File: config.mk
export PLATFORM = ihp-sg13g2
export DESIGN_NAME = axis_stream_loader
export DESIGN_NICKNAME = d
export VERILOG_FILES = /design/src/rtl/axis_stream_loader.sv
export SDC_FILE = /design/constraint.sdc
export NUM_CORES = 1
export LEC_CHECK = 0
export ABC_CLOCK_PERIOD_IN_PS = 1700
export BUFFER_PORTS_ARGS = -buffer_cell sg13g2_buf_2
export CELL_PAD_IN_SITES_DETAIL_PLACEMENT = 1
export CELL_PAD_IN_SITES_GLOBAL_PLACEMENT = 2
export CORE_UTILIZATION = 46
export DETAILED_ROUTE_END_ITERATION = 10
export PLACE_DENSITY_LB_ADDON = 0.08
export RECOVER_POWER = 25
export SETUP_SLACK_MARGIN = 0.3
export SLEW_MARGIN = 10
export SYNTH_ARGS = -nofsm -noshare
export SYNTH_HDL_FRONTEND = slang
export SYNTH_SLANG_ARGS = --single-unit
File: constraint.sdc
create_clock -name clk -period 1.7 [get_ports clk]
set_clock_uncertainty 0.05 [all_clocks]
set_input_delay 0 -clock clk [delete_from_list [all_inputs] [get_ports clk]]
set_output_delay 0 -clock clk [all_outputs]
set_load 0.005 [all_outputs]
File: src/rtl/axis_stream_loader.sv
// rtl/axis_stream_loader.sv - AXI-stream ingress: counted weight load, then buffered pixel stream with frame counting.
// Optional tlast protocol checking in the weight phase is enabled by defining LOADER_TLAST_CHECK_EN.
module axis_stream_loader #(
    parameter int DATA_W       = 32,
    parameter int PIX_W        = 24,
    parameter int WEIGHT_COUNT = 99678,
    parameter int FRAME_PIXELS = 65536,
    parameter int FIFO_DEPTH   = 16,
    localparam int WA  = (WEIGHT_COUNT > 1) ? $clog2(WEIGHT_COUNT) : 1,
    localparam int PCW = (FRAME_PIXELS > 1) ? $clog2(FRAME_PIXELS) : 1,
    localparam int AW  = $clog2(FIFO_DEPTH)
) (
    input  logic              clk,
    input  logic              rst,
    input  logic [DATA_W-1:0] s_axis_tdata,
    input  logic              s_axis_tvalid,
    output logic              s_axis_tready,
    input  logic              s_axis_tlast,
    input  logic              reload,
    output logic              w_valid,
    output logic [WA-1:0]     w_addr,
    output logic [DATA_W-1:0] w_data,
    output logic              weights_loaded,
    output logic              pix_valid,
    output logic [PIX_W-1:0]  pix_data,
    input  logic              pix_rd_en,
    output logic              frame_done,
    output logic [15:0]       frame_cnt,
    output logic              err_tlast
);

    typedef enum logic {LOAD_W = 1'b0, STREAM = 1'b1} state_t;

    state_t             state_q, state_d;
    logic [WA-1:0]      w_cnt_q, w_cnt_d;
    logic [PCW-1:0]     pix_cnt_q, pix_cnt_d;
    logic               w_valid_q, w_valid_d;
    logic [WA-1:0]      w_addr_q, w_addr_d;
    logic [DATA_W-1:0]  w_data_q, w_data_d;
    logic               frame_done_q, frame_done_d;
    logic [15:0]        frame_cnt_q, frame_cnt_d;
    logic               err_q, err_d;
    logic [AW-1:0]      wr_ptr_q, wr_ptr_d, rd_ptr_q, rd_ptr_d;
    logic [AW:0]        count_q, count_d;
    logic [PIX_W-1:0]   mem_q [FIFO_DEPTH];

    logic fifo_full, fifo_empty, accept, push, pop, w_last;

    assign fifo_full  = (count_q == (AW+1)'(FIFO_DEPTH));
    assign fifo_empty = (count_q == '0);
    // No pop credit in the same cycle: a full FIFO stalls the stream even while draining.
    assign s_axis_tready = !rst && !reload && ((state_q == LOAD_W) || !fifo_full);
    assign accept = s_axis_tvalid && s_axis_tready;
    assign push   = accept && (state_q == STREAM);
    assign pop    = pix_rd_en && !fifo_empty && !reload;
    assign w_last = (w_cnt_q == WA'(WEIGHT_COUNT - 1));

    always_comb begin
        state_d      = state_q;
        w_cnt_d      = w_cnt_q;
        pix_cnt_d    = pix_cnt_q;
        w_valid_d    = 1'b0;
        w_addr_d     = w_addr_q;
        w_data_d     = w_data_q;
        frame_done_d = 1'b0;
        frame_cnt_d  = frame_cnt_q;
        err_d        = err_q;
        wr_ptr_d     = wr_ptr_q;
        rd_ptr_d     = rd_ptr_q;
        count_d      = count_q;
        if (reload) begin
            state_d   = LOAD_W;
            w_cnt_d   = '0;
            pix_cnt_d = '0;
            wr_ptr_d  = '0;
            rd_ptr_d  = '0;
            count_d   = '0;
        end else begin
            if (accept && (state_q == LOAD_W)) begin
                w_valid_d = 1'b1;
                w_addr_d  = w_cnt_q;
                w_data_d  = s_axis_tdata;
`ifdef LOADER_TLAST_CHECK_EN
                err_d = err_q | (s_axis_tlast != w_last);
`endif
                if (w_last) begin
                    state_d = STREAM;
                    w_cnt_d = '0;
                end else begin
                    w_cnt_d = w_cnt_q + 1'b1;
                end
            end
            if (push) wr_ptr_d = wr_ptr_q + 1'b1;
            if (pop) begin
                rd_ptr_d = rd_ptr_q + 1'b1;
                if (pix_cnt_q == PCW'(FRAME_PIXELS - 1)) begin
                    pix_cnt_d    = '0;
                    frame_done_d = 1'b1;
                    frame_cnt_d  = frame_cnt_q + 16'd1;
                end else begin
                    pix_cnt_d = pix_cnt_q + 1'b1;
                end
            end
            count_d = count_q + (AW+1)'(push) - (AW+1)'(pop);
        end
    end

    always_ff @(posedge clk) begin
        if (rst) begin
            state_q      <= LOAD_W;
            w_cnt_q      <= '0;
            pix_cnt_q    <= '0;
            w_valid_q    <= 1'b0;
            w_addr_q     <= '0;
            w_data_q     <= '0;
            frame_done_q <= 1'b0;
            frame_cnt_q  <= '0;
            err_q        <= 1'b0;
            wr_ptr_q     <= '0;
            rd_ptr_q     <= '0;
            count_q      <= '0;
        end else begin
            state_q      <= state_d;
            w_cnt_q      <= w_cnt_d;
            pix_cnt_q    <= pix_cnt_d;
            w_valid_q    <= w_valid_d;
            w_addr_q     <= w_addr_d;
            w_data_q     <= w_data_d;
            frame_done_q <= frame_done_d;
            frame_cnt_q  <= frame_cnt_d;
            err_q        <= err_d;
            wr_ptr_q     <= wr_ptr_d;
            rd_ptr_q     <= rd_ptr_d;
            count_q      <= count_d;
        end
    end

    always_ff @(posedge clk) begin
        if (push) mem_q[wr_ptr_q] <= s_axis_tdata[PIX_W-1:0];
    end

`ifndef LOADER_TLAST_CHECK_EN
    logic unused_tlast;
    assign unused_tlast = s_axis_tlast;
`endif

    assign w_valid        = w_valid_q;
    assign w_addr         = w_addr_q;
    assign w_data         = w_data_q;
    assign weights_loaded = (state_q == STREAM);
    assign pix_valid      = !fifo_empty;
    assign pix_data       = mem_q[rd_ptr_q];
    assign frame_done     = frame_done_q;
    assign frame_cnt      = frame_cnt_q;
    assign err_tlast      = err_q;

endmodule

==> run_results.csv, run 1 <==
group,metric,value,unit
worst_setup_path,arrival,1.75,ns
timing,min_period,1.58,ns
floorplanning,start_util,46.7,%
logic_synthesis,synth_cell_types,33,
logic_synthesis,synthesis.area,0.0432,mm^2
timing,setup_ws,0.117,ns
route,dr.pass1.iters,5,
logic_synthesis,yosysWarnings,1,
floorplanning,io_pins,133,
clock_network,clk_pin_slew_worst_paths,0.02,ns
timing,max_clock_freq,632,MHz
logic_synthesis,synthCells,1668,
logic_synthesis,yosysSeqAreaShare,57.0,%
route,drcViolationCount,0,
global_route,grt_pass1_wl,127000,um
worst_setup_path,worstPathMaxFanout,8,
placement,numPortBuffers,130,
global_route,grt_pass1_vias,16600,
status,violations,"fanout limit",
global_route,grt_overflow_total,0,
clock_network,htreeDepth,4,
pwr,swShare,14.6,%
status,status,"finished, violations left",
logic_synthesis,synth_top_area_share,57.0,%
logic_synthesis,yosys.area.top_type,"dfrbpq_1",
clock_network,clkSinkCount,502,
placement,dp_cells,2318,
pwr,seq_power_share,59.3,%
pwr,switchingPower,3950,uW
logic_synthesis,post_synth.cell_area_avg,25.9,um^2
final_layout,drive_gt1_share,13.7,%
floorplanning,rows,80,
floorplanning,die_h,341,um
floorplanning,num_tap_cells,0,
route,drt-wirelength-per-cell,33.7,um
placement,gp_congestion,0.495,
timing,rsz0062_at_grt,"true",
pwr,p_clk_share,38.9,%
worst_setup_path,setup.worst_path.class,"reg2reg",
worst_setup_path,cp_data_required_time,1.86,ns
clock_network,cts_tree,"done",
placement,dpl_cell_area,0.0475,mm^2
worst_setup_path,critPathCaptureType,"flop",
timing,worstMarginPinSlew,0.470,ns
floorplanning,fp.coreArea,0.0925,mm^2
logic_synthesis,synth-simple-area-share,6.20,%
timing,relSlewSlack,81.3,%
logic_synthesis,synth_compound_area_share,1.82,%
timing,tns,0,ns
timing,fin_crit_sh,93.1,%
logic_synthesis,synth_comb_area_leader,"multiplexers",
timing,drv_fanout,1,
worst_setup_path,critPathSlowestCell,"buf_2",
clock_network,clk_latency,0.33,ns
route,vias_per_cell,5.76,
pwr,ir_drop,31.1,mV
final_layout,fin_nets,2604,
final_layout,multi_input_area,0.0157,mm^2
pwr,p_int,23100,uW
clock_network,cts-buffers-inserted,80,
pwr,p_leak,2.55,uW
logic_synthesis,synth.area.top_cells,"dfrbpq_1, mux2_1, mux4_1",
route,dr_total_vias,14800,
final_layout,final_area,0.0554,mm^2
clock_network,root_buffer,"buf_16",
worst_setup_path,critPathLaunchType,"flop",
worst_setup_path,worstPathCellList,"nor4_1, and2_2, nor2_1, buf_8, buf_16, nand3_1, buf_1, buf_2, mux2_1",
logic_synthesis,synth_xor_area_share,1.38,%
timing,finalSetupViolCount,0,
global_route,grt_usage,9.46,%
run,cap_violations,0,
final_layout,n_fill_cell,5121,
worst_hold_path,hold_path.class,"in2reg",
final_layout,n_antenna_cell,0,
worst_setup_path,cpPeakStageDelay,0.23,ns
clock_network,cts_buffer_depth,3,
pwr,power.density,489,mW/mm^2
route,wl,86500,um
final_layout,syn_to_final_growth,28.3,%
route,drt_iter0_markers,605,
logic_synthesis,synth-seq-cells,502,
global_route,grt_max_degree,17,
final_layout,final_cells,2566,
placement,dp_worst_setup_slack,-0.120,ns
pwr,combPwrFrac,1.8,%
timing,report.final.slew_viol_count,0,
logic_synthesis,synthMuxAreaShare,27.0,%
final_layout,ff_latch_area,0.0246,mm^2
timing,hold_viol_final,0,
route,ant_nets,0,
placement,dp_hpwl,60500,um
floorplanning,die_w,341,um
floorplanning,die_area,0.117,mm^2
global_route,antenna_found_initial,0,
-- kinds of logic after synthesis --
| kind of cell | count (synthesis) |
|---|---|
| buf+inv | 218 |
| xor+xnor | 41 |
| compound gates | 86 |
| other cells | 2 |
| flops | 502 |
| simple gates | 308 |
| mux | 511 |
-- flip-flops by register name, indices dropped and copies added (netlist names), 4 cells and up, named ones only --
| register | cells |
|---|---|
| w_data | 32 |
| count_q | 5 |
| rd_ptr_q | 4 |
| frame_cnt | 16 |
| mem_q | 384 |
| wr_ptr_q | 4 |
| w_addr | 17 |
| w_cnt_q | 17 |
| pix_cnt_q | 16 |
-- synthesized netlist by cell type --
cell,n
or2_1,5
and2_1,13
nand2b_1,3
xnor2_1,15
buf_8,28
nor3_1,7
inv_1,13
mux2_1,391
xor2_1,26
buf_1,122
nor2_2,3
a22oi_1,1
nor4_1,5
buf_4,13
a21oi_1,67
buf_16,18
and4_1,5
tielo,1
nor2b_1,10
mux4_1,120
buf_2,24
nand3_1,32
nand2_1,120
or3_1,13
o21ai_1,17
nand3b_1,2
nor4_2,4
tiehi,1
and3_1,2
a21oi_2,1
nand4_1,27
nor2_1,57
dfrbpq_1,502
-- metal layers --
layer / routed length, um / vias up / global-route usage (%)
Metal5: 0 / - / 0
Metal4: 1110 / 0 / 0.0798
Metal3: 36800 / 125 / 15.0
Metal2: 48600 / 6875 / 23.6
Metal1: - / 7773 / -
-- power groups by stage --
stage	Sequential (uW)	Combinational, uW	Clock [uW]
after floorplan	16200	263	0
after global placement	16200	406	0
after detailed placement	16200	410	0
after CTS	16100	467	10600
after global routing	16100	553	11100
final	16100	484	10500
-- critical path: cells and delay by family, from the launching register on --
family	cells	cell delay, ns
buffers and inverters	4	0.57
and+or+nand+nor	4	0.46
muxes	1	0.21
DFF	1	0.18
-- path summary, 6_finish.rpt --
kind	startpoint	to	slack, ns	depth (start not counted)
hold reg to reg	w_data[10]	w_data[10]	0.24	2
setup reg to reg	count_q[1]	mem_q[4][16]	0.12	9
hold / removal	s_axis_tdata[26]	w_data[26]	0.18	4
setup / recovery	count_q[1]	mem_q[4][16]	0.12	9
-- placed cells by master, fill, tap and decap left out --
master and instances:
tiehi 502, dfrbpq_1 487, mux2_1 391, buf_1 238, buf_16 138, mux4_1 120, nand2_1 119, buf_2 104
a21oi_1 67, buf_8 62, nor2_1 58, dlygate4sd3_1 37, nand3_1 32, nand4_1 27, xor2_1 26, buf_4 22
o21ai_1 17, xnor2_1 15, dfrbpq_2 15, inv_1 13, or3_1 13, and2_1 12, nor2b_1 10, nor4_1 7
nor3_1 6, or2_1 5, and4_1 4, nand2b_1 3, nor2_2 2, and3_1 2, nor4_2 2, nand3b_1 2
and2_2 1, nand2_2 1, nor3_2 1, a21oi_2 1, and4_2 1, a22oi_1 1, tielo 1, inv_2 1
-- final cells by class --
class / count / area share [%]
clock buffers: 81 / 6.63
clock inverters: 1 / 0.0131
inverters: 13 / 0.128
multi-input cells: 946 / 28.4
flip-flops and latches: 502 / 44.5
tie cells: 503 / 6.59
repair buffers: 520 / 13.8
-- through the flow --
stage / hold slack, ns / power, uW / util, %
2_1_floorplan: 0.0558 / 16400 / -
3_3_place_gp: 0.123 / 16600 / 51.4
3_5_place_dp: 0.130 / 16600 / 51.4
4_1_cts: 0.111 / 27200 / 58.1
5_1_grt: 0.118 / 27700 / 59.9
6_report: 0.176 / 27100 / 59.9
-- repair_timing --
| action | CTS | global route |
|---|---|---|
| hold buffers | 37 | 0 |
| hold endpoints to repair | 194 | 0 |
| setup endpoints to repair | 427 | 437 |
| gates resized for setup | 138 | 156 |
| gates cloned | 0 | 0 |
| pin swaps | 13 | 13 |
| setup buffers | 74 | 55 |
No activity file was read; power rests on OpenSTA's default activity.
==> inputs of run 2 (changes only) <==
--- a/config.mk
+++ b/config.mk
@@ -7,11 +7,12 @@
 export LEC_CHECK = 0
 export ABC_CLOCK_PERIOD_IN_PS = 1700
 export BUFFER_PORTS_ARGS = -buffer_cell sg13g2_buf_2
+export CAP_MARGIN = 10
 export CELL_PAD_IN_SITES_DETAIL_PLACEMENT = 1
 export CELL_PAD_IN_SITES_GLOBAL_PLACEMENT = 2
 export CORE_UTILIZATION = 46
 export DETAILED_ROUTE_END_ITERATION = 10
-export PLACE_DENSITY_LB_ADDON = 0.08
+export PLACE_DENSITY = 0.92
 export RECOVER_POWER = 25
 export SETUP_SLACK_MARGIN = 0.3
 export SLEW_MARGIN = 10
==> constraint.sdc (replaced) <==
create_clock -name clk -period 1.7 [get_ports clk]
set_clock_uncertainty 0.05 [all_clocks]
set_input_delay 0 -clock clk [delete_from_list [all_inputs] [get_ports clk]]
set_output_delay 0 -clock clk [all_outputs]
set_load 0.05 [all_outputs]
==> run_results.csv, run 2 (synthesized netlist as in run 1, its figures left out) <==
group,metric,value,unit
final_layout,n_antenna_cell,0,
status,violations,"fanout limit",
timing,finalSetupViolCount,0,
floorplanning,start_util,46.7,%
clock_network,clk_pin_slew_worst_paths,0.02,ns
global_route,gr-usage-metal2,25.3,%
final_layout,final_area,0.0559,mm^2
run,cap_violations,0,
timing,fin_crit_sh,94.4,%
status,status,"finished, violations left",
global_route,busiest_layer,"Metal2",
route,drcViolationCount,0,
global_route,antenna_found_initial,0,
timing,worstMarginPinSlew,0.540,ns
global_route,grt_pass1_vias,17000,
worst_setup_path,cp_data_required_time,1.65,ns
clock_network,clk_latency,0.33,ns
pwr,p_leak,2.50,uW
worst_hold_path,hold_depth,5,
route,drt-wirelength-per-cell,39.9,um
floorplanning,die_w,341,um
final_layout,n_fill_cell,5106,
timing,max_clock_freq,623,MHz
global_route,use_metal4,0.330,%
route,ant_nets,0,
global_route,grt_util_metal3,15.2,%
placement,gp_congestion,0.511,
global_route,grt_max_degree,17,
placement,dp_hpwl,62000,um
timing,report.final.slew_viol_count,0,
final_layout,syn_to_final_growth,29.4,%
floorplanning,die_h,341,um
global_route,grt_overflow_total,0,
final_layout,ff_latch_area,0.0246,mm^2
final_layout,drive_gt1_share,13.8,%
route,dr_total_vias,15900,
final_layout,final_common_cell,"tiehi",
worst_setup_path,worstPathMaxFanout,6,
placement,numPortBuffers,130,
timing,setup_ws,0.0954,ns
floorplanning,rows,80,
timing,drv_fanout,1,
worst_setup_path,critPathLaunchType,"flop",
placement,dpl_cell_area,0.0476,mm^2
floorplanning,io_pins,133,
route,drt_iter0_markers,821,
worst_setup_path,arrival,1.55,ns
timing,rsz0062_at_grt,"true",
route,wl,102000,um
clock_network,cts-buffers-inserted,80,
clock_network,cts_tree,"done",
pwr,ir_drop,9.86,mV
route,dr.pass1.iters,5,
final_layout,multi_input_area,0.0157,mm^2
worst_setup_path,rrSetupSlack,0.1,ns
worst_hold_path,hold_path.class,"in2reg",
worst_setup_path,setup.worst_path.class,"reg2out",
clock_network,cts_buffer_depth,3,
floorplanning,fp.coreArea,0.0925,mm^2
final_layout,fin_nets,2590,
global_route,grt_pass1_wl,134000,um
floorplanning,num_tap_cells,0,
timing,min_period,1.60,ns
placement,dp_worst_setup_slack,-0.259,ns
final_layout,final_cell_mix,"tiehi, dfrbpq_1, mux2_1",
clock_network,clkSinkCount,502,
worst_setup_path,rr_worst_depth,9,
floorplanning,die_area,0.117,mm^2
final_layout,largest_reg_flops,384,
clock_network,htreeDepth,4,
global_route,grt_usage,9.96,%
route,vias_per_cell,6.23,
pwr,power.density,489,mW/mm^2
final_layout,largest_register,"mem_q",
timing,relSlewSlack,78.4,%
clock_network,root_buffer,"buf_16",
timing,hold_viol_final,0,
worst_setup_path,critPathCaptureType,"primary output",
==> run 2: changes by cell type in the layout (fill, tap and decap cells not counted), sizes merged <==
cell,change
buf,-12
dlygate4sd3,-2
==> run 2: critical path, cell delays in order (launching register included) <==
cell and delay [ns]:
dfrbpq_2 0.22, buf_8 0.10, buf_16 0.08, buf_16 0.08, buf_16 0.07, mux4_1 0.25, mux4_1 0.30, buf_8 0.13
==> run 2: final timing paths <==
kind / start / end
worst max-delay path: flop / pix_data[4]
worst min-delay path: s_axis_tvalid / count_q[0]
worst max register to register: count_q[2] / mem_q[6][1]
worst min register to register: w_addr[5] / w_addr[5]
==> run 2: cell type report <==
type,count,area share [%]
inverters,13,0.127
tie cells,503,6.53
clock inverters,1,0.0130
flip-flops and latches,502,44.0
multi-input cells,946,28.1
clock buffers,81,6.57
repair buffers,506,14.6
==> run 2: per-stage QoR <==
| stage | setup TNS (ns) | utilization (%) | hold WS (ns) | power (uW) | instances |
|---|---|---|---|---|---|
| after floorplan | 0 | - | 0.0558 | 16500 | 2169 |
| after global placement | -17.70 | 51.5 | 0.122 | 16600 | 2321 |
| after detailed placement | -18.06 | 51.5 | 0.129 | 16700 | 2321 |
| after CTS | 0 | 58.3 | 0.0278 | 27200 | 2506 |
| after global routing | -0.0126 | 60.4 | 0.0475 | 27900 | 2552 |
| final | 0 | 60.4 | 0.0770 | 27300 | 2552 |
==> run 2: what timing repair did <==
action / in CTS / in global routing
setup buffers: 68 / 46
hold endpoints to repair: 200 / 0
pin swaps: 14 / 15
gates resized for setup: 177 / 179
hold buffers: 35 / 0
endpoints found under the setup margin: 445 / 404
==> run 2: power breakdown <==
group | switching, uW | internal, uW
combinational | 440 | 145
sequential | 11.8 | 16000
clock | 3760 | 6930
total | 4210 | 23100
==> run 2: layer usage <==
metal / share of wire [%] / routed length [um]
Metal5: 0.0020 / 2
Metal4: 3.0 / 3090
Metal3: 40 / 40700
Metal2: 57 / 57900
==> inputs of run 3 (changes only) <==
--- a/config.mk
+++ b/config.mk
@@ -8,11 +8,9 @@
 export ABC_CLOCK_PERIOD_IN_PS = 1700
 export BUFFER_PORTS_ARGS = -buffer_cell sg13g2_buf_2
 export CAP_MARGIN = 10
-export CELL_PAD_IN_SITES_DETAIL_PLACEMENT = 1
-export CELL_PAD_IN_SITES_GLOBAL_PLACEMENT = 2
-export CORE_UTILIZATION = 46
+export CORE_UTILIZATION = 55
 export DETAILED_ROUTE_END_ITERATION = 10
-export PLACE_DENSITY = 0.92
+export PLACE_DENSITY = 0.86
 export RECOVER_POWER = 25
 export SETUP_SLACK_MARGIN = 0.3
 export SLEW_MARGIN = 10
==> run_results.csv, run 3 (synthesized netlist as in run 1, its figures left out) <==
group,metric,value,unit
timing,finalSetupViolCount,0,
global_route,grt_pass1_vias,16700,
route,drcViolationCount,0,
worst_setup_path,crit_top_cell,"buf_2",
final_layout,n_antenna_cell,0,
floorplanning,io_pins,133,
worst_setup_path,critPathCaptureType,"flop",
final_layout,final_common_cell,"tiehi",
global_route,grt_overflow_total,0,
clock_network,clkSinkCount,502,
timing,fin_crit_sh,97.7,%
floorplanning,die_h,315,um
final_layout,n_fill_cell,2853,
worst_setup_path,arrival,1.81,ns
run,cap_violations,0,
global_route,grt_max_degree,17,
global_route,antenna_found_initial,0,
pwr,total_power,27200,uW
pwr,p_leak,1.91,uW
route,drt_iter0_markers,1037,
clock_network,cts-buffers-inserted,80,
route,wl_metal2,52300,um
pwr,ir_drop,28.5,mV
worst_setup_path,cpPeakStageDelay,0.24,ns
route,wl_metal4,5530,um
worst_hold_path,hold_path.class,"in2reg",
timing,relSlewSlack,81.0,%
worst_setup_path,critPathLaunchType,"flop",
floorplanning,fp.coreArea,0.0772,mm^2
final_layout,multi_input_area,0.0157,mm^2
route,vias_per_cell,6.36,
global_route,grt_pass1_wl,132000,um
clock_network,cts_tree,"done",
timing,worstMarginPinSlew,0.477,ns
clock_network,root_buffer,"buf_16",
floorplanning,die_area,0.0993,mm^2
final_layout,largest_reg_flops,384,
route,dr_total_vias,16200,
timing,min_period,1.66,ns
worst_setup_path,worstPathMaxFanout,8,
final_layout,final_cell_mix,"tiehi, dfrbpq_1, mux2_1",
route,top_layer_used,"Metal5",
placement,gp_congestion,0.542,
placement,dp_cells,2323,
floorplanning,rows,73,
clock_network,clk_pin_slew_worst_paths,0.02,ns
pwr,power.density,495,mW/mm^2
timing,drv_fanout,1,
final_layout,final_cells,2539,
route,wl,95000,um
clock_network,cts_buffer_depth,3,
final_layout,drive_gt1_share,13.2,%
floorplanning,num_tap_cells,0,
final_layout,fin_nets,2577,
worst_setup_path,setup.worst_path.class,"reg2reg",
status,violations,"fanout limit",
placement,numPortBuffers,130,
timing,max_clock_freq,602,MHz
worst_setup_path,worstPathCellList,"nor4_1, and2_1, nor2_2, buf_8, nand3_1, buf_1, buf_2, buf_2, mux2_1",
route,dr.pass1.iters,5,
clock_network,htreeDepth,4,
floorplanning,start_util,55.9,%
timing,hold_viol_final,0,
route,drt-wirelength-per-cell,37.4,um
global_route,grt_usage,11.5,%
clock_network,clk_latency,0.32,ns
final_layout,ff_latch_area,0.0246,mm^2
floorplanning,die_w,315,um
worst_setup_path,cp_data_required_time,1.85,ns
placement,dp_hpwl,57800,um
worst_setup_path,critPathSlowestCell,"buf_2",
final_layout,syn_to_final_growth,27.3,%
status,status,"finished, violations left",
timing,report.final.slew_viol_count,0,
final_layout,largest_register,"mem_q",
worst_setup_path,rrSetupSlack,0.04,ns
route,routed-wl-metal3,37100,um
timing,rsz0062_at_grt,"true",
route,ant_nets,0,
[run 3: cell types whose count changed in the layout (fill, tap and decap cells not counted), moves of 2 or more]
cell	delta
buf_16	-18
buf_2	+12
buf_8	-7
buf_1	+2
dfrbpq_1	+2
dfrbpq_2	-2
dlygate4sd3_1	-2
nor2_1	+2
nor2_2	-2
[run 3: worst max-delay path, delay by kind of cell (launching register included)]
| family | cells | cell delay (ns) |
|---|---|---|
| buffers and inverters | 4 | 0.64 |
| DFF | 1 | 0.18 |
| muxes | 1 | 0.17 |
| and+or+nand+nor | 4 | 0.51 |
[run 3: worst paths after layout]
path | start | endpoint | cells after the start
max | count_q[1] | mem_q[6][12] | 9
min | s_axis_tvalid | count_q[0] | 5
max reg2reg | count_q[1] | mem_q[6][12] | 9
min reg2reg | w_addr[7] | w_addr[7] | 2
[run 3: layout make-up]
cell class                 instances  area share [%]
clock buffer                      81            6.68
clock inverter                     1          0.0132
inverter                          13           0.129
multi-input combinational        946            28.6
sequential                       502            44.8
tie                              503            6.64
timing repair buffer             493            13.2
[run 3: timing repair]
action | in CTS | in global routing
hold endpoints to repair | 175 | 0
hold buffers | 33 | 0
setup endpoints to repair | 442 | 324
gates resized for setup | 219 | 115
pin swaps | 8 | 10
setup buffers | 59 | 42
[run 3: power by group]
group / internal [uW] / switching [uW]
clock: 6920 / 3650
combinational: 145 / 430
sequential: 16000 / 12.8
total: 23100 / 4090
[run 3: layer usage]
metal	up-vias	global-route usage [%]
Metal1	7723	-
Metal2	7857	29.7
Metal3	569	17.0
Metal4	5	0.621
Metal5	-	0
[run 3: through the flow]
stage	util, %	TNS, ns	hold slack [ns]	worst slack, ns	area, um^2
5_1_grt	71.2	-0.00107	0.0127	-0.00107	55000
6_report	71.2	0	0.0308	0.0393	55000
3_3_place_gp	61.2	-3.12	0.123	-0.0640	47300
4_1_cts	69.7	0	0.00265	0.0666	53800
2_1_floorplan	-	0	0.0558	0.311	46800
3_5_place_dp	61.2	-7.99	0.128	-0.142	47300
